**src/rtl/pipe_ctrl.sv**
```systemverilog
// pipe_ctrl: 5-stage pipeline sequencer for stalls, redirect squashes, halt drain and perf counters.
module pipe_ctrl #(
    parameter int DRAIN_CYCLES = 3,
    parameter int CNT_W        = 16
) (
    input  logic             clk,
    input  logic             rst,
    input  logic [2:0]       ifid_rs,
    input  logic [2:0]       ifid_rt,
    input  logic             ifid_usesRs,
    input  logic             ifid_usesRt,
    input  logic             idex_memRead,
    input  logic             idex_regWrite,
    input  logic [2:0]       idex_writereg,
    input  logic             exmem_redirect,
    input  logic             halt_id,
    output logic             pc_en,
    output logic             ifid_en,
    output logic             ifid_flush,
    output logic             idex_flush,
    output logic             exmem_flush,
    output logic             halted,
    output logic [CNT_W-1:0] stall_cnt,
    output logic [CNT_W-1:0] flush_cnt,
    output logic             err
);
    typedef enum logic [1:0] {RUN = 2'b00, DRAIN = 2'b01, HALTED = 2'b10} state_t;
    state_t state_q, state_d;
    logic [3:0] cnt_q, cnt_d;
    logic [CNT_W-1:0] stall_q, stall_d, flush_q, flush_d;
    logic err_q, err_d, stall_inc, flush_inc, err_set, load_use;
    logic pc_en_c, ifid_en_c, ifid_fl_c, idex_fl_c, exmem_fl_c;
    assign load_use = idex_memRead & idex_regWrite &
                      ((ifid_usesRs & (ifid_rs == idex_writereg)) |
                       (ifid_usesRt & (ifid_rt == idex_writereg)));
    always_comb begin
        state_d    = state_q;
        cnt_d      = cnt_q;
        pc_en_c    = 1'b1;
        ifid_en_c  = 1'b1;
        ifid_fl_c  = 1'b0;
        idex_fl_c  = 1'b0;
        exmem_fl_c = 1'b0;
        stall_inc  = 1'b0;
        flush_inc  = 1'b0;
        err_set    = 1'b0;
        case (state_q)
            RUN: begin
                if (exmem_redirect) begin
                    ifid_fl_c  = 1'b1;
                    idex_fl_c  = 1'b1;
                    exmem_fl_c = 1'b1;
                    flush_inc  = 1'b1;
                end else if (load_use) begin
                    pc_en_c   = 1'b0;
                    ifid_en_c = 1'b0;
                    idex_fl_c = 1'b1;
                    stall_inc = 1'b1;
                end else if (halt_id) begin
                    pc_en_c   = 1'b0;
                    ifid_fl_c = 1'b1;
                    state_d   = DRAIN;
                    cnt_d     = 4'(DRAIN_CYCLES - 1);
                end
            end
            DRAIN: begin
                pc_en_c   = 1'b0;
                ifid_fl_c = 1'b1;
                // a redirect here means the halt itself was on the wrong path
                if (exmem_redirect) begin
                    pc_en_c    = 1'b1;
                    idex_fl_c  = 1'b1;
                    exmem_fl_c = 1'b1;
                    flush_inc  = 1'b1;
                    state_d    = RUN;
                end else if (cnt_q == 4'd0) begin
                    state_d = HALTED;
                end else begin
                    cnt_d = cnt_q - 4'd1;
                end
            end
            HALTED: begin
                pc_en_c   = 1'b0;
                ifid_en_c = 1'b0;
                err_set   = exmem_redirect | halt_id;
            end
            default: begin
                err_set = 1'b1;
                state_d = RUN;
            end
        endcase
        stall_d = (stall_inc && !(&stall_q)) ? stall_q + CNT_W'(1) : stall_q;
        flush_d = (flush_inc && !(&flush_q)) ? flush_q + CNT_W'(1) : flush_q;
        err_d   = err_q | err_set;
    end
    always_ff @(posedge clk) begin
        if (!rst) begin
            state_q <= RUN;
            cnt_q   <= 4'd0;
            stall_q <= '0;
            flush_q <= '0;
            err_q   <= 1'b0;
        end else begin
            state_q <= state_d;
            cnt_q   <= cnt_d;
            stall_q <= stall_d;
            flush_q <= flush_d;
            err_q   <= err_d;
        end
    end
    assign pc_en       = !rst | pc_en_c;
    assign ifid_en     = !rst | ifid_en_c;
    assign ifid_flush  = rst & ifid_fl_c;
    assign idex_flush  = rst & idex_fl_c;
    assign exmem_flush = rst & exmem_fl_c;
    assign halted      = (state_q == HALTED);
    assign stall_cnt   = stall_q;
    assign flush_cnt   = flush_q;
    assign err         = err_q;
endmodule

```
**config.mk**
```make
export PLATFORM = asap7
export DESIGN_NAME = pipe_ctrl
export DESIGN_NICKNAME = d
export VERILOG_FILES = /design/src/rtl/pipe_ctrl.sv
export SDC_FILE = /design/constraint.sdc
export NUM_CORES = 1
export LEC_CHECK = 0
export ABC_CLOCK_PERIOD_IN_PS = 870
export BUFFER_PORTS_ARGS = -buffer_cell BUFx2_ASAP7_75t_R
export CAP_MARGIN = 20
export CORE_UTILIZATION = 35
export CORNER = TC
export CTS_BUF_LIST = BUFx16f_ASAP7_75t_R
export DETAILED_ROUTE_END_ITERATION = 6
export GPL_ROUTABILITY_DRIVEN = 0
export SLEW_MARGIN = 0
export SYNTH_ARGS = -nofsm -noshare
export SYNTH_HDL_FRONTEND = slang
export SYNTH_SLANG_ARGS = --single-unit
```
**constraint.sdc**
```tcl
# times in ps, capacitances in fF
create_clock -name clk -period 870 [get_ports clk]
set_clock_uncertainty 10 [all_clocks]
set_input_delay 43.5 -clock clk [delete_from_list [all_inputs] [get_ports clk]]
set_output_delay 43.5 -clock clk [all_outputs]
set_load 0.5 [all_outputs]
```
# Yosys cells after proc, flatten, opt, wreduce, memory -nomap -nowiden
# Index checks and enable logic that the tools add are counted.
dict set report classes {
  n_addsub 3
  n_bitwise 13
  mux 31
  reduce_logical 13
  n_eq_ne 10
}
# op n
set op_table {}
lappend op_table {{16-bit by 1-bit adder with 16-bit output (second input constant)} 2}
lappend op_table {{16-bit AND reduction} 2}
lappend op_table {{4-bit two-way mux} 5}
lappend op_table {{1-bit two-way mux} 14}
lappend op_table {{2-bit two-way mux} 5}
lappend op_table {{2-bit inequality test (second input constant)} 5}
lappend op_table {{1-bit case mux with 2 select lines} 4}
lappend op_table {{4-bit case mux with 2 select lines} 1}
lappend op_table {{1-bit bitwise AND} 7}
lappend op_table {{3-bit == test} 2}
lappend op_table {{2-bit case mux with 3 select lines} 1}
lappend op_table {{6-bit AND reduction} 1}
lappend op_table {{1-bit bitwise OR} 5}
lappend op_table {{5-bit AND reduction} 1}
lappend op_table {{4-bit logical NOT} 1}
lappend op_table {{4-bit by 1-bit subtractor with 4-bit output (second input constant)} 1}
lappend op_table {{1-bit logical NOT} 3}
lappend op_table {{3-bit inequality test (second input constant)} 1}
lappend op_table {{1-bit case mux with 3 select lines} 1}
lappend op_table {{2-bit by 1-bit == test with 1-bit output (second input constant)} 1}
lappend op_table {{2-bit == test (second input constant)} 1}
lappend op_table {{1-bit logical AND} 2}
lappend op_table {{2-bit logical NOT} 1}
lappend op_table {{2-bit nonzero test} 1}
lappend op_table {{2 further kinds} 2}
dict set report totals {
  reg_bits 39
  output_inout_bits 39
}

# Logic depth before layout (Yosys ltp)
# Gate-level depths: netlist of run 1.
dict set report depth {
  ltp_word 8
  mapped_depth 7
  mapped_depth_nobuf 5
}

# Worst setup path after synthesis of run 1
# No wires, ideal clock.
dict set report synth_timing {
  path_kind {reg-to-reg}
  startpoint {reg flush_q[2] (netlist: flush_cnt[2])}
  endpoint {reg flush_q[15] (netlist: flush_cnt[15])}
  path_stages_with_launch 7
  synth_period_minus_slack_ps 315.8
  slack_ps 554.2
  setup_time_ps 21.6
  t_arrival_ps 284.2
  path_cell_list {DFFHQNx1 > OR5x1 > BUFx3 > OR4x1 > OR4x2 > OR3x1 > AOI21x1}
}
dict set report synth_via {
  elab_chain_cells 3
}
# item line
set synth_rtl {}
lappend synth_rtl {{from (decl)} 30} ;# logic [CNT_W-1:0] stall_q, stall_d, flush_q, flush_d;
lappend synth_rtl {{from (signal assigned)} 107} ;# flush_q <= flush_d;
lappend synth_rtl {{branches (longest 3 deep; another with 16-bit by 1-bit adder with 16-bit output)} -}
# Parallel ways; which one is timed is not known.
# A chain may end at the register's enable or synchronous reset.

# Worst setup path after layout of run 1
dict set report layout_timing {
  startpoint {reg state_q[1]}
  endpoint {out idex_flush}
}
dict set report layout_via {
  elab_chain_cells 3
}
# item line
set layout_rtl {}
lappend layout_rtl {{from (decl)} 28} ;# state_t state_q, state_d;
lappend layout_rtl {{from (signal assigned)} 104} ;# state_q <= state_d;
lappend layout_rtl {{2-bit by 1-bit == test with 1-bit output or 2-bit logical NOT (tied branches)} 47} ;# case (state_q)
lappend layout_rtl {{1-bit case mux with 2 select lines (*)} 47}
lappend layout_rtl {{1-bit bitwise AND (*)} 114} ;# assign idex_flush = rst & idex_fl_c;
lappend layout_rtl {{to (decl)} 20} ;# output logic idex_flush,
# Mark *: on every way between the ends. The rest lies on a longest branch, timed or not.

==> results of run 1 <==
## layout by cell type, fill, tap and decap left out, types with 7 or more instances in the layout
cell	instances
AND2x2	9
AND3x1	14
AND4x1	11
AO21x1	17
AOI21x1	7
BUFx2	55
DFFHQNx1	39
INVx1	44
NAND2x1	7
NOR2x1	9
OA211x2	9
OA21x2	10
OAI21x1	10
OR3x1	12
OR4x1	14
XNOR2x2	11
## cell type report
type,count,area [sq um]
flip-flops and latches,39,11.37
inverters,44,1.925
repair buffers,55,4.010
multi-input cells,167,17.88
clock inverters,3,0.2333
fillers,466,50.75
well taps,70,2.041
clock buffers,5,1.604
## worst paths after layout
path | start | to | slack (ps)
min | halt_id | err$_SDFF_PN0_ | 44
max | state_q[1]$_SDFFE_PN0P_ | idex_flush | 525
max reg2reg | flush_cnt[2]$_SDFFE_PN0P_ | flush_cnt[15]$_SDFFE_PN0P_ | 541
min reg2reg | flush_cnt[15]$_SDFFE_PN0P_ | flush_cnt[15]$_SDFFE_PN0P_ | 45
## worst min-delay path: stages
cell,delay [ps]
BUFx2,17
OA21x2,23
OA21x2,22
## layer usage
metal,routed length [microns],global-route usage,vias to the layer above
M1,-,-,1012
M2,254,0.1254,1283
M3,290,0.1108,135
M4,59,0.02735,22
M5,18,0.01755,0
M6,0,0,0
M7,0,0,-
## metrics by stage
step	hold slack, ps	worst slack (ps)	util
6_report	43.65	524.6	0.4349
2_1_floorplan	42.04	554.2	-
4_1_cts	43.27	525.4	0.4349
3_5_place_dp	43.92	532.2	0.4144
5_1_grt	43.95	513.9	0.4349
3_3_place_gp	44.47	530.8	0.4144
## state kept, by name, indices dropped and copies added, names as in the netlist
signal     cells
cnt_q          4
flush_cnt     16
stall_cnt     16
state_q        2
err            1
## logic make-up (layout without fill, tap and decap cells)
group           Yosys count  after routing  share of synthesized area
simple gates             97             97                     0.2936
flops                    39             39                     0.3539
compound gates           59             59                     0.2078
xor+xnor                 11             11                    0.05490
buf+inv                  57            107                    0.08984
## power groups by stage
| stage | clock [mW] | sequential, mW | combinational [mW] |
|---|---|---|---|
| after floorplan | 0 | 0.0566 | 0.00857 |
| after global placement | 0 | 0.0569 | 0.0109 |
| after detailed placement | 0 | 0.0569 | 0.0108 |
| after CTS | 0.0650 | 0.0557 | 0.0109 |
| after global routing | 0.0667 | 0.0556 | 0.0114 |
| final | 0.0643 | 0.0557 | 0.0108 |
==> flow_metrics.py, run 1 <==
metrics = {
    "run_status": {
        "status": "finished clean",
    },
    "cts": {
        "htreeDepth": 2,
        "cts_tree": "done",
        "cts.sinks": 39,
        "clk_pin_slew_ps": 11,
        "hold_buffers": 0,
        "ctsResizeCount": 0,
        "cts_made_buffers": 5,
        "cts.path.max_buffers": 2,
        "insertion_delay_ps": 40,
        "cts_setup_buffers": 0,
        "cts-root-buf": "BUFx16f",
    },
    "sta": {
        "finalSetupViolations": 0,
        "relSlewSlack": 0.4773,
        "rsz0062_at_grt": "false",
        "period_needed_ps": 345.4,
        "tightest_slew_ps": 167.3,
        "tns_ps": 0,
        "fmax_mhz": 2895,
        "finalCritPeriodShare": 0.3970,
        "finalHoldViolCount": 0,
        "drv_slew": 0,
    },
    "setup_path": {
        "crit_top_cell": "OA21x2",
        "worstPathRequired_ps": 817,
        "start_kind": "register",
        "crit_chain": "AND3x1 -> OA21x2 -> OA21x2 -> BUFx2",
        "crit_path_end_kind": "output pin",
        "cp.buffers_inverters": 1,
        "cp_slowest_cell": "DFFHQNx1",
        "cpPeakStageDelay_ps": 90,
        "crit_fanout": 20,
        "reg2reg_depth": 5,
        "critPathArrivalTime_ps": 292,
        "critPathKind": "register to output pin",
        "critical-path-top-delay-family": "compound AO/OA/AOI/OAI gates",
        "cp_num_cells": 4,
    },
    "power": {
        "power_density_nw_per_um2": 3348,
        "p_clk_frac": 0.491,
        "seqPwrFrac": 0.426,
        "p_leak_nw": 36.45,
        "p_int_mw": 0.1012,
        "switchingPower_mw": 0.02957,
        "p_comb_frac": 0.083,
        "sw_frac_of_total": 0.2261,
        "peakVddDrop_uv": 1019,
        "finalPower_mw": 0.1308,
    },
    "logic_synthesis": {
        "yosys_warnings": 1,
        "synthCells": 263,
        "synthTopCellsByArea": "DFFHQNx1 35%, INVx1 6.0%, XNOR2x2 5.5%, AO21x1 4.6%, OR4x1 4.4%",
        "synth_area_sq_um": 32.13,
        "synth.top_cells.by_count": "44 x INVx1, 39 x DFFHQNx1, 17 x AO21x1",
        "synth_seq_cells": 39,
        "yosys.area.top_type_share": 0.3539,
        "ys_async_sr_fraction": 0,
        "ys_seq_area_frac": 0.3539,
        "synth_nets": 280,
        "ys_types": 28,
        "yosysTopAreaCell": "DFFHQNx1",
        "ys.flop_type": "DFFHQNx1",
        "synthMostInstantiatedCell": "INVx1",
        "avgSynthCellArea_sq_um": 0.1222,
    },
    "finish": {
        "stdcell_count": 383,
        "finalNetCount": 329,
        "stdcell_area_sq_um": 39.06,
        "drive_above_1_share": 0.3578,
        "area_growth_pct": 21.55,
        "n_antenna_cell": 0,
    },
    "floorplan": {
        "rows": 35,
        "die_area_sq_um": 134.1,
        "core_area_sq_um": 89.81,
        "initial_core_util": 0.3578,
        "io_pins": 56,
        "fp.dieW_microns": 11.58,
        "die_height_microns": 11.58,
    },
    "hold_path": {
        "min_delay_path_depth": 3,
        "worstHoldPathType": "primary input to register",
    },
    "placed_design": {
        "place_inst": 375,
        "dpl_cell_area_sq_um": 37.22,
        "place.port_buffers": 55,
        "hpwl_microns": 476,
    },
    "drt": {
        "drtIter0Drc": 50,
        "dr.pass1.iters": 2,
        "route.vias.total": 2452,
        "wirelength_microns": 623,
        "viasPerCell": 6.402,
        "drtAntennaViolNets": 0,
        "wl_per_cell_microns": 1.627,
        "drcViolationCount": 0,
    },
    "global_route": {
        "grt_use_total": 0.05738,
        "grt_pass1_wl_microns": 1026,
        "grt_pass1_vias": 2329,
        "grt_max_degree": 30,
        "overflow": 0,
    },
    "run": {
        "drv_cap": 0,
    },
}
Power figures use the tool's default switching activity.
==> inputs of run 2 (changes only) <==
- ABC_CLOCK_PERIOD_IN_PS: 870 -> 290
- clock period: 870 -> 290 ps (I/O delays scaled with it)
==> run 2 against run 1 <==
Against the previous run: wire length up 7.9%; critical path type is now register to register; hold slack worse by 30 ps; non-clock buffer count is 37 higher; global-route usage is 0.56 points higher; power rose to 3.0 times the previous value; critical path depth up 1; first-iteration DRC count shrank 36%; cell count up 9.7%; register-to-register slack got worse by 530 ps; sequential power rose to 3.0 times the previous value; core utilization grew 3.6 points; final area up 8.4%.
==> flow_metrics.py, run 2 (synthesized netlist as in run 1, its figures left out) <==
metrics = {
    "cts": {
        "cts.sinks": 39,
        "cts_made_buffers": 5,
        "insertion_delay_ps": 40,
        "cts.path.max_buffers": 2,
        "ctsResizeCount": 0,
        "htreeDepth": 2,
        "hold_buffers": 0,
        "clk_pin_slew_ps": 10,
        "cts_setup_buffers": 0,
        "cts_tree": "done",
        "cts-root-buf": "BUFx16f",
    },
    "floorplan": {
        "initial_core_util": 0.3578,
        "die_area_sq_um": 134.1,
        "io_pins": 56,
        "fp.dieW_microns": 11.58,
        "core_area_sq_um": 89.81,
        "die_height_microns": 11.58,
        "rows": 35,
    },
    "drt": {
        "dr.pass1.iters": 2,
        "viasPerCell": 6.017,
        "drtAntennaViolNets": 0,
        "drtIter0Drc": 32,
        "wl_per_cell_microns": 1.600,
        "route.vias.total": 2527,
        "wirelength_microns": 672,
        "wl_m3_microns": 315,
        "wl_m2_microns": 276,
        "route.m4.wl_microns": 65,
        "drcViolationCount": 0,
    },
    "sta": {
        "finalCritPeriodShare": 0.9674,
        "period_needed_ps": 280.5,
        "tns_ps": 0,
        "drv_slew": 0,
        "fmax_mhz": 3564,
        "finalHoldViolCount": 0,
        "rsz0062_at_grt": "false",
        "tightest_slew_ps": 87.03,
        "finalSetupViolations": 0,
        "hold_ws_ps": 13.85,
        "relSlewSlack": 0.7280,
        "worst_slack_ps": 9.453,
    },
    "finish": {
        "final_cell_mix": "55 x BUFx2, 46 x INVx1, 39 x DFFHQNx1",
        "stdcell_count": 420,
        "layout_commonest_cell": "BUFx2",
        "fin_util": 0.4713,
        "area_growth_pct": 31.72,
        "drive_above_1_share": 0.4200,
        "stdcell_area_sq_um": 42.33,
        "finalNetCount": 366,
        "n_antenna_cell": 0,
    },
    "placed_design": {
        "dpl_cell_area_sq_um": 40.58,
        "dp_slack_ps": 8.773,
        "place_inst": 412,
        "place.port_buffers": 55,
        "hpwl_microns": 543.3,
    },
    "global_route": {
        "grt_pass1_vias": 2511,
        "grt_max_degree": 29,
        "grt_pass1_wl_microns": 1118,
        "grt_use_total": 0.06296,
        "overflow": 0,
    },
    "power": {
        "finalPower_mw": 0.3875,
        "peakVddDrop_uv": 3045,
        "p_leak_nw": 43.87,
        "power_density_nw_per_um2": 9154,
    },
    "run": {
        "drv_cap": 0,
    },
    "setup_path": {
        "r2r_end": "stall_cnt[10]$_SDFFE_PN0P_",
        "crit_chain": "OR4x1 -> OR4x1 -> AND5x1 -> AO21x1 -> OA211x2",
        "reg2reg_depth": 5,
        "reg2reg_slack_ps": 9,
        "crit_fanout": 9,
        "start_kind": "register",
        "worstPathRequired_ps": 314,
        "crit_top_cell": "OR4x1",
        "critPathKind": "register to register",
        "crit_path_end_kind": "register",
        "critPathArrivalTime_ps": 304,
        "cpPeakStageDelay_ps": 64,
        "r2r_start": "stall_cnt[7]$_SDFFE_PN0P_",
        "cp_slowest_cell": "OR4x1",
    },
    "run_status": {
        "status": "finished clean",
    },
    "hold_path": {
        "hold_end": "err$_SDFF_PN0_",
        "min_from": "halt_id",
        "worstHoldPathType": "primary input to register",
        "min_delay_path_depth": 3,
    },
}
[run 2: changes by cell type in the layout (fill, tap and decap cells not counted)]
| cell | previous run | this run |
|---|---|---|
| INVx3 | 1 | 0 |
| INVx1 | 44 | 46 |
| BUFx3 | 0 | 35 |
| BUFx6f | 0 | 2 |
| INVx5 | 1 | 0 |
[run 2: routing by layer]
| metal | part of all wire | global-route usage | vias up |
|---|---|---|---|
| M4 | 0.097 | 0.03181 | 20 |
| M6 | 0 | 0 | 0 |
| M1 | - | - | 1086 |
| M2 | 0.41 | 0.1377 | 1310 |
| M5 | 0.022 | 0.01632 | 0 |
| M7 | 0 | 0 | - |
| M3 | 0.47 | 0.1222 | 111 |
[run 2: where the power goes]
part           internal [mW]  total (mW)  switching (mW)
sequential             0.164       0.165         0.00137
clock                  0.121       0.184          0.0634
combinational         0.0190      0.0376          0.0186
[run 2: worst max-delay path by stage]
stage / from / to / slack, ps
detailed placement: stall_cnt[7]$_SDFFE_PN0P_ / stall_cnt[5]$_SDFFE_PN0P_ / 9
global route: stall_cnt[5]$_SDFFE_PN0P_ / stall_cnt[10]$_SDFFE_PN0P_ / 5
global placement: stall_cnt[7]$_SDFFE_PN0P_ / stall_cnt[5]$_SDFFE_PN0P_ / 11
floorplan: flush_cnt[0]$_SDFFE_PN0P_ / flush_cnt[15]$_SDFFE_PN0P_ / -24
finish: stall_cnt[7]$_SDFFE_PN0P_ / stall_cnt[10]$_SDFFE_PN0P_ / 9
CTS: flush_cnt[4]$_SDFFE_PN0P_ / flush_cnt[15]$_SDFFE_PN0P_ / 11
[run 2: area by class of cell]
| class | count | area, sq um |
|---|---|---|
| fill | 487 | 47.49 |
| tap | 70 | 2.041 |
| multi-input combinational | 167 | 17.88 |
| clock inverter | 3 | 0.1458 |
| sequential | 39 | 11.37 |
| clock buffer | 5 | 1.604 |
| inverter | 44 | 1.925 |
| timing repair buffer | 92 | 7.363 |
[run 2: worst max-delay path: cells and delay by family (launching register included)]
kind	cells	cell delay, ps
simple gates	3	156
compound gates	2	55
flops	1	53
==> inputs of run 3 (changes only) <==
- ABC_CLOCK_PERIOD_IN_PS: 290 -> 293
- clock period: 290 -> 293 ps (I/O delays scaled with it)
==> run 3 against run 2 <==
Against the previous run: die area stayed put; clock-buffer cell count increased by 1; worst setup slack improved by 1.8 ps; flip-flop and latch count unchanged; via count is 1.1% higher; first-iteration DRC count increased by 72%; non-clock buffer count decreased by 2; critical path depth is the same; cell count down 0.48%; combinational power is essentially flat; critical path type unchanged; critical endpoint unchanged; largest cell class unchanged.
==> flow_metrics.py, run 3 (synthesized netlist as in run 1, its figures left out) <==
metrics = {
    "run_status": {
        "status": "finished clean",
    },
    "drt": {
        "drcViolationCount": 0,
        "route.vias.total": 2554,
        "drtIter0Drc": 55,
        "wl_m2_microns": 273,
        "wl_per_cell_microns": 1.627,
        "viasPerCell": 6.110,
        "drtAntennaViolNets": 0,
        "wirelength_microns": 680,
        "wl_m3_microns": 326,
        "route.m4.wl_microns": 63,
        "dr.pass1.iters": 2,
        "dr.max_layer_used": "M5",
    },
    "finish": {
        "stdcell_area_sq_um": 42.37,
        "drive_above_1_share": 0.4195,
        "final_cell_mix": "55 x BUFx2, 45 x INVx1, 39 x DFFHQNx1",
        "n_antenna_cell": 0,
        "area_growth_pct": 31.85,
        "layout_commonest_cell": "BUFx2",
        "finalNetCount": 364,
    },
    "floorplan": {
        "initial_core_util": 0.3578,
        "die_area_sq_um": 134.1,
        "core_area_sq_um": 89.81,
        "die_height_microns": 11.58,
        "fp.dieW_microns": 11.58,
        "rows": 35,
        "io_pins": 56,
    },
    "global_route": {
        "grt_max_degree": 29,
        "grt_pass1_wl_microns": 1116,
        "grt_use_total": 0.06304,
        "grt_pass1_vias": 2523,
        "overflow": 0,
    },
    "setup_path": {
        "start_kind": "register",
        "critPathKind": "register to register",
        "crit_top_cell": "OR4x1",
        "crit_path_end_kind": "register",
        "worstPathRequired_ps": 317,
        "reg2reg_depth": 5,
        "cp_slowest_cell": "OR4x1",
        "crit_fanout": 9,
        "crit_chain": "OR4x1 -> OR4x1 -> AND5x1 -> AO21x1 -> OA211x2",
        "critPathArrivalTime_ps": 306,
        "cpPeakStageDelay_ps": 61,
    },
    "sta": {
        "tightest_slew_ps": 88.12,
        "period_needed_ps": 281.7,
        "hold_ws_ps": 14.19,
        "fmax_mhz": 3550,
        "relSlewSlack": 0.7246,
        "finalCritPeriodShare": 0.9614,
        "finalHoldViolCount": 0,
        "rsz0062_at_grt": "false",
        "drv_slew": 0,
        "finalSetupViolations": 0,
    },
    "cts": {
        "htreeDepth": 2,
        "hold_buffers": 0,
        "cts.sinks": 39,
        "cts_setup_buffers": 0,
        "clk_pin_slew_ps": 11,
        "ctsResizeCount": 0,
        "cts-root-buf": "BUFx16f",
        "cts_made_buffers": 5,
        "cts.path.max_buffers": 2,
        "insertion_delay_ps": 40,
        "cts_tree": "done",
    },
    "run": {
        "drv_cap": 0,
    },
    "placed_design": {
        "place.port_buffers": 55,
        "dpl_cell_area_sq_um": 40.34,
        "hpwl_microns": 548.1,
    },
    "hold_path": {
        "min_delay_path_depth": 3,
        "worstHoldPathType": "primary input to register",
    },
    "power": {
        "power_density_nw_per_um2": 9654,
        "peakVddDrop_uv": 3687,
        "p_leak_nw": 43.65,
    },
}
==> run 3: metrics by stage <==
stage / setup TNS, ps / cells / utilization / setup WS, ps / power (mW)
after floorplan: -63.50 / 263 / - / -21.34 / 0.1934
after global placement: 0 / 410 / 0.4492 / 14.80 / 0.2050
after detailed placement: 0 / 410 / 0.4492 / 12.40 / 0.2051
after CTS: 0 / 418 / 0.4718 / 12.22 / 0.4118
after global routing: 0 / 418 / 0.4718 / 5.627 / 0.4168
final: 0 / 418 / 0.4718 / 11.30 / 0.4090
==> run 3: metal layers <==
metal / global-route usage / up-vias
M7: 0 / -
M6: 0 / 0
M5: 0.01539 / 0
M4: 0.03092 / 21
M3: 0.1272 / 112
M2: 0.1340 / 1339
M1: - / 1082
==> run 3: layout make-up <==
class                   count  area, sq um
multi-input cells         167        17.88
well taps                  70        2.041
clock buffers               6        1.925
fillers                   477        47.44
inverters                  44        1.925
clock inverters             2       0.1021
repair buffers             90        7.130
flip-flops and latches     39        11.37
==> run 3: critical path: cells and delay by family (launching register included) <==
family / cells / cell delay, ps
flops: 1 / 56
compound gates: 2 / 55
simple gates: 3 / 154
==> run 3: final timing paths <==
kind                         startpoint                          to  slack, ps
min reg2reg  flush_cnt[15]$_SDFFE_PN0P_  flush_cnt[15]$_SDFFE_PN0P_         43
max reg2reg   stall_cnt[2]$_SDFFE_PN0P_  stall_cnt[10]$_SDFFE_PN0P_         11
max           stall_cnt[2]$_SDFFE_PN0P_  stall_cnt[10]$_SDFFE_PN0P_         11
min                             halt_id              err$_SDFF_PN0_         14
==> run 3: power breakdown <==
part           total (mW)  switching, mW  internal (mW)
Clock               0.208         0.0654          0.142
Combinational      0.0375         0.0185         0.0189
Sequential          0.164        0.00150          0.162
Total               0.409         0.0854          0.324
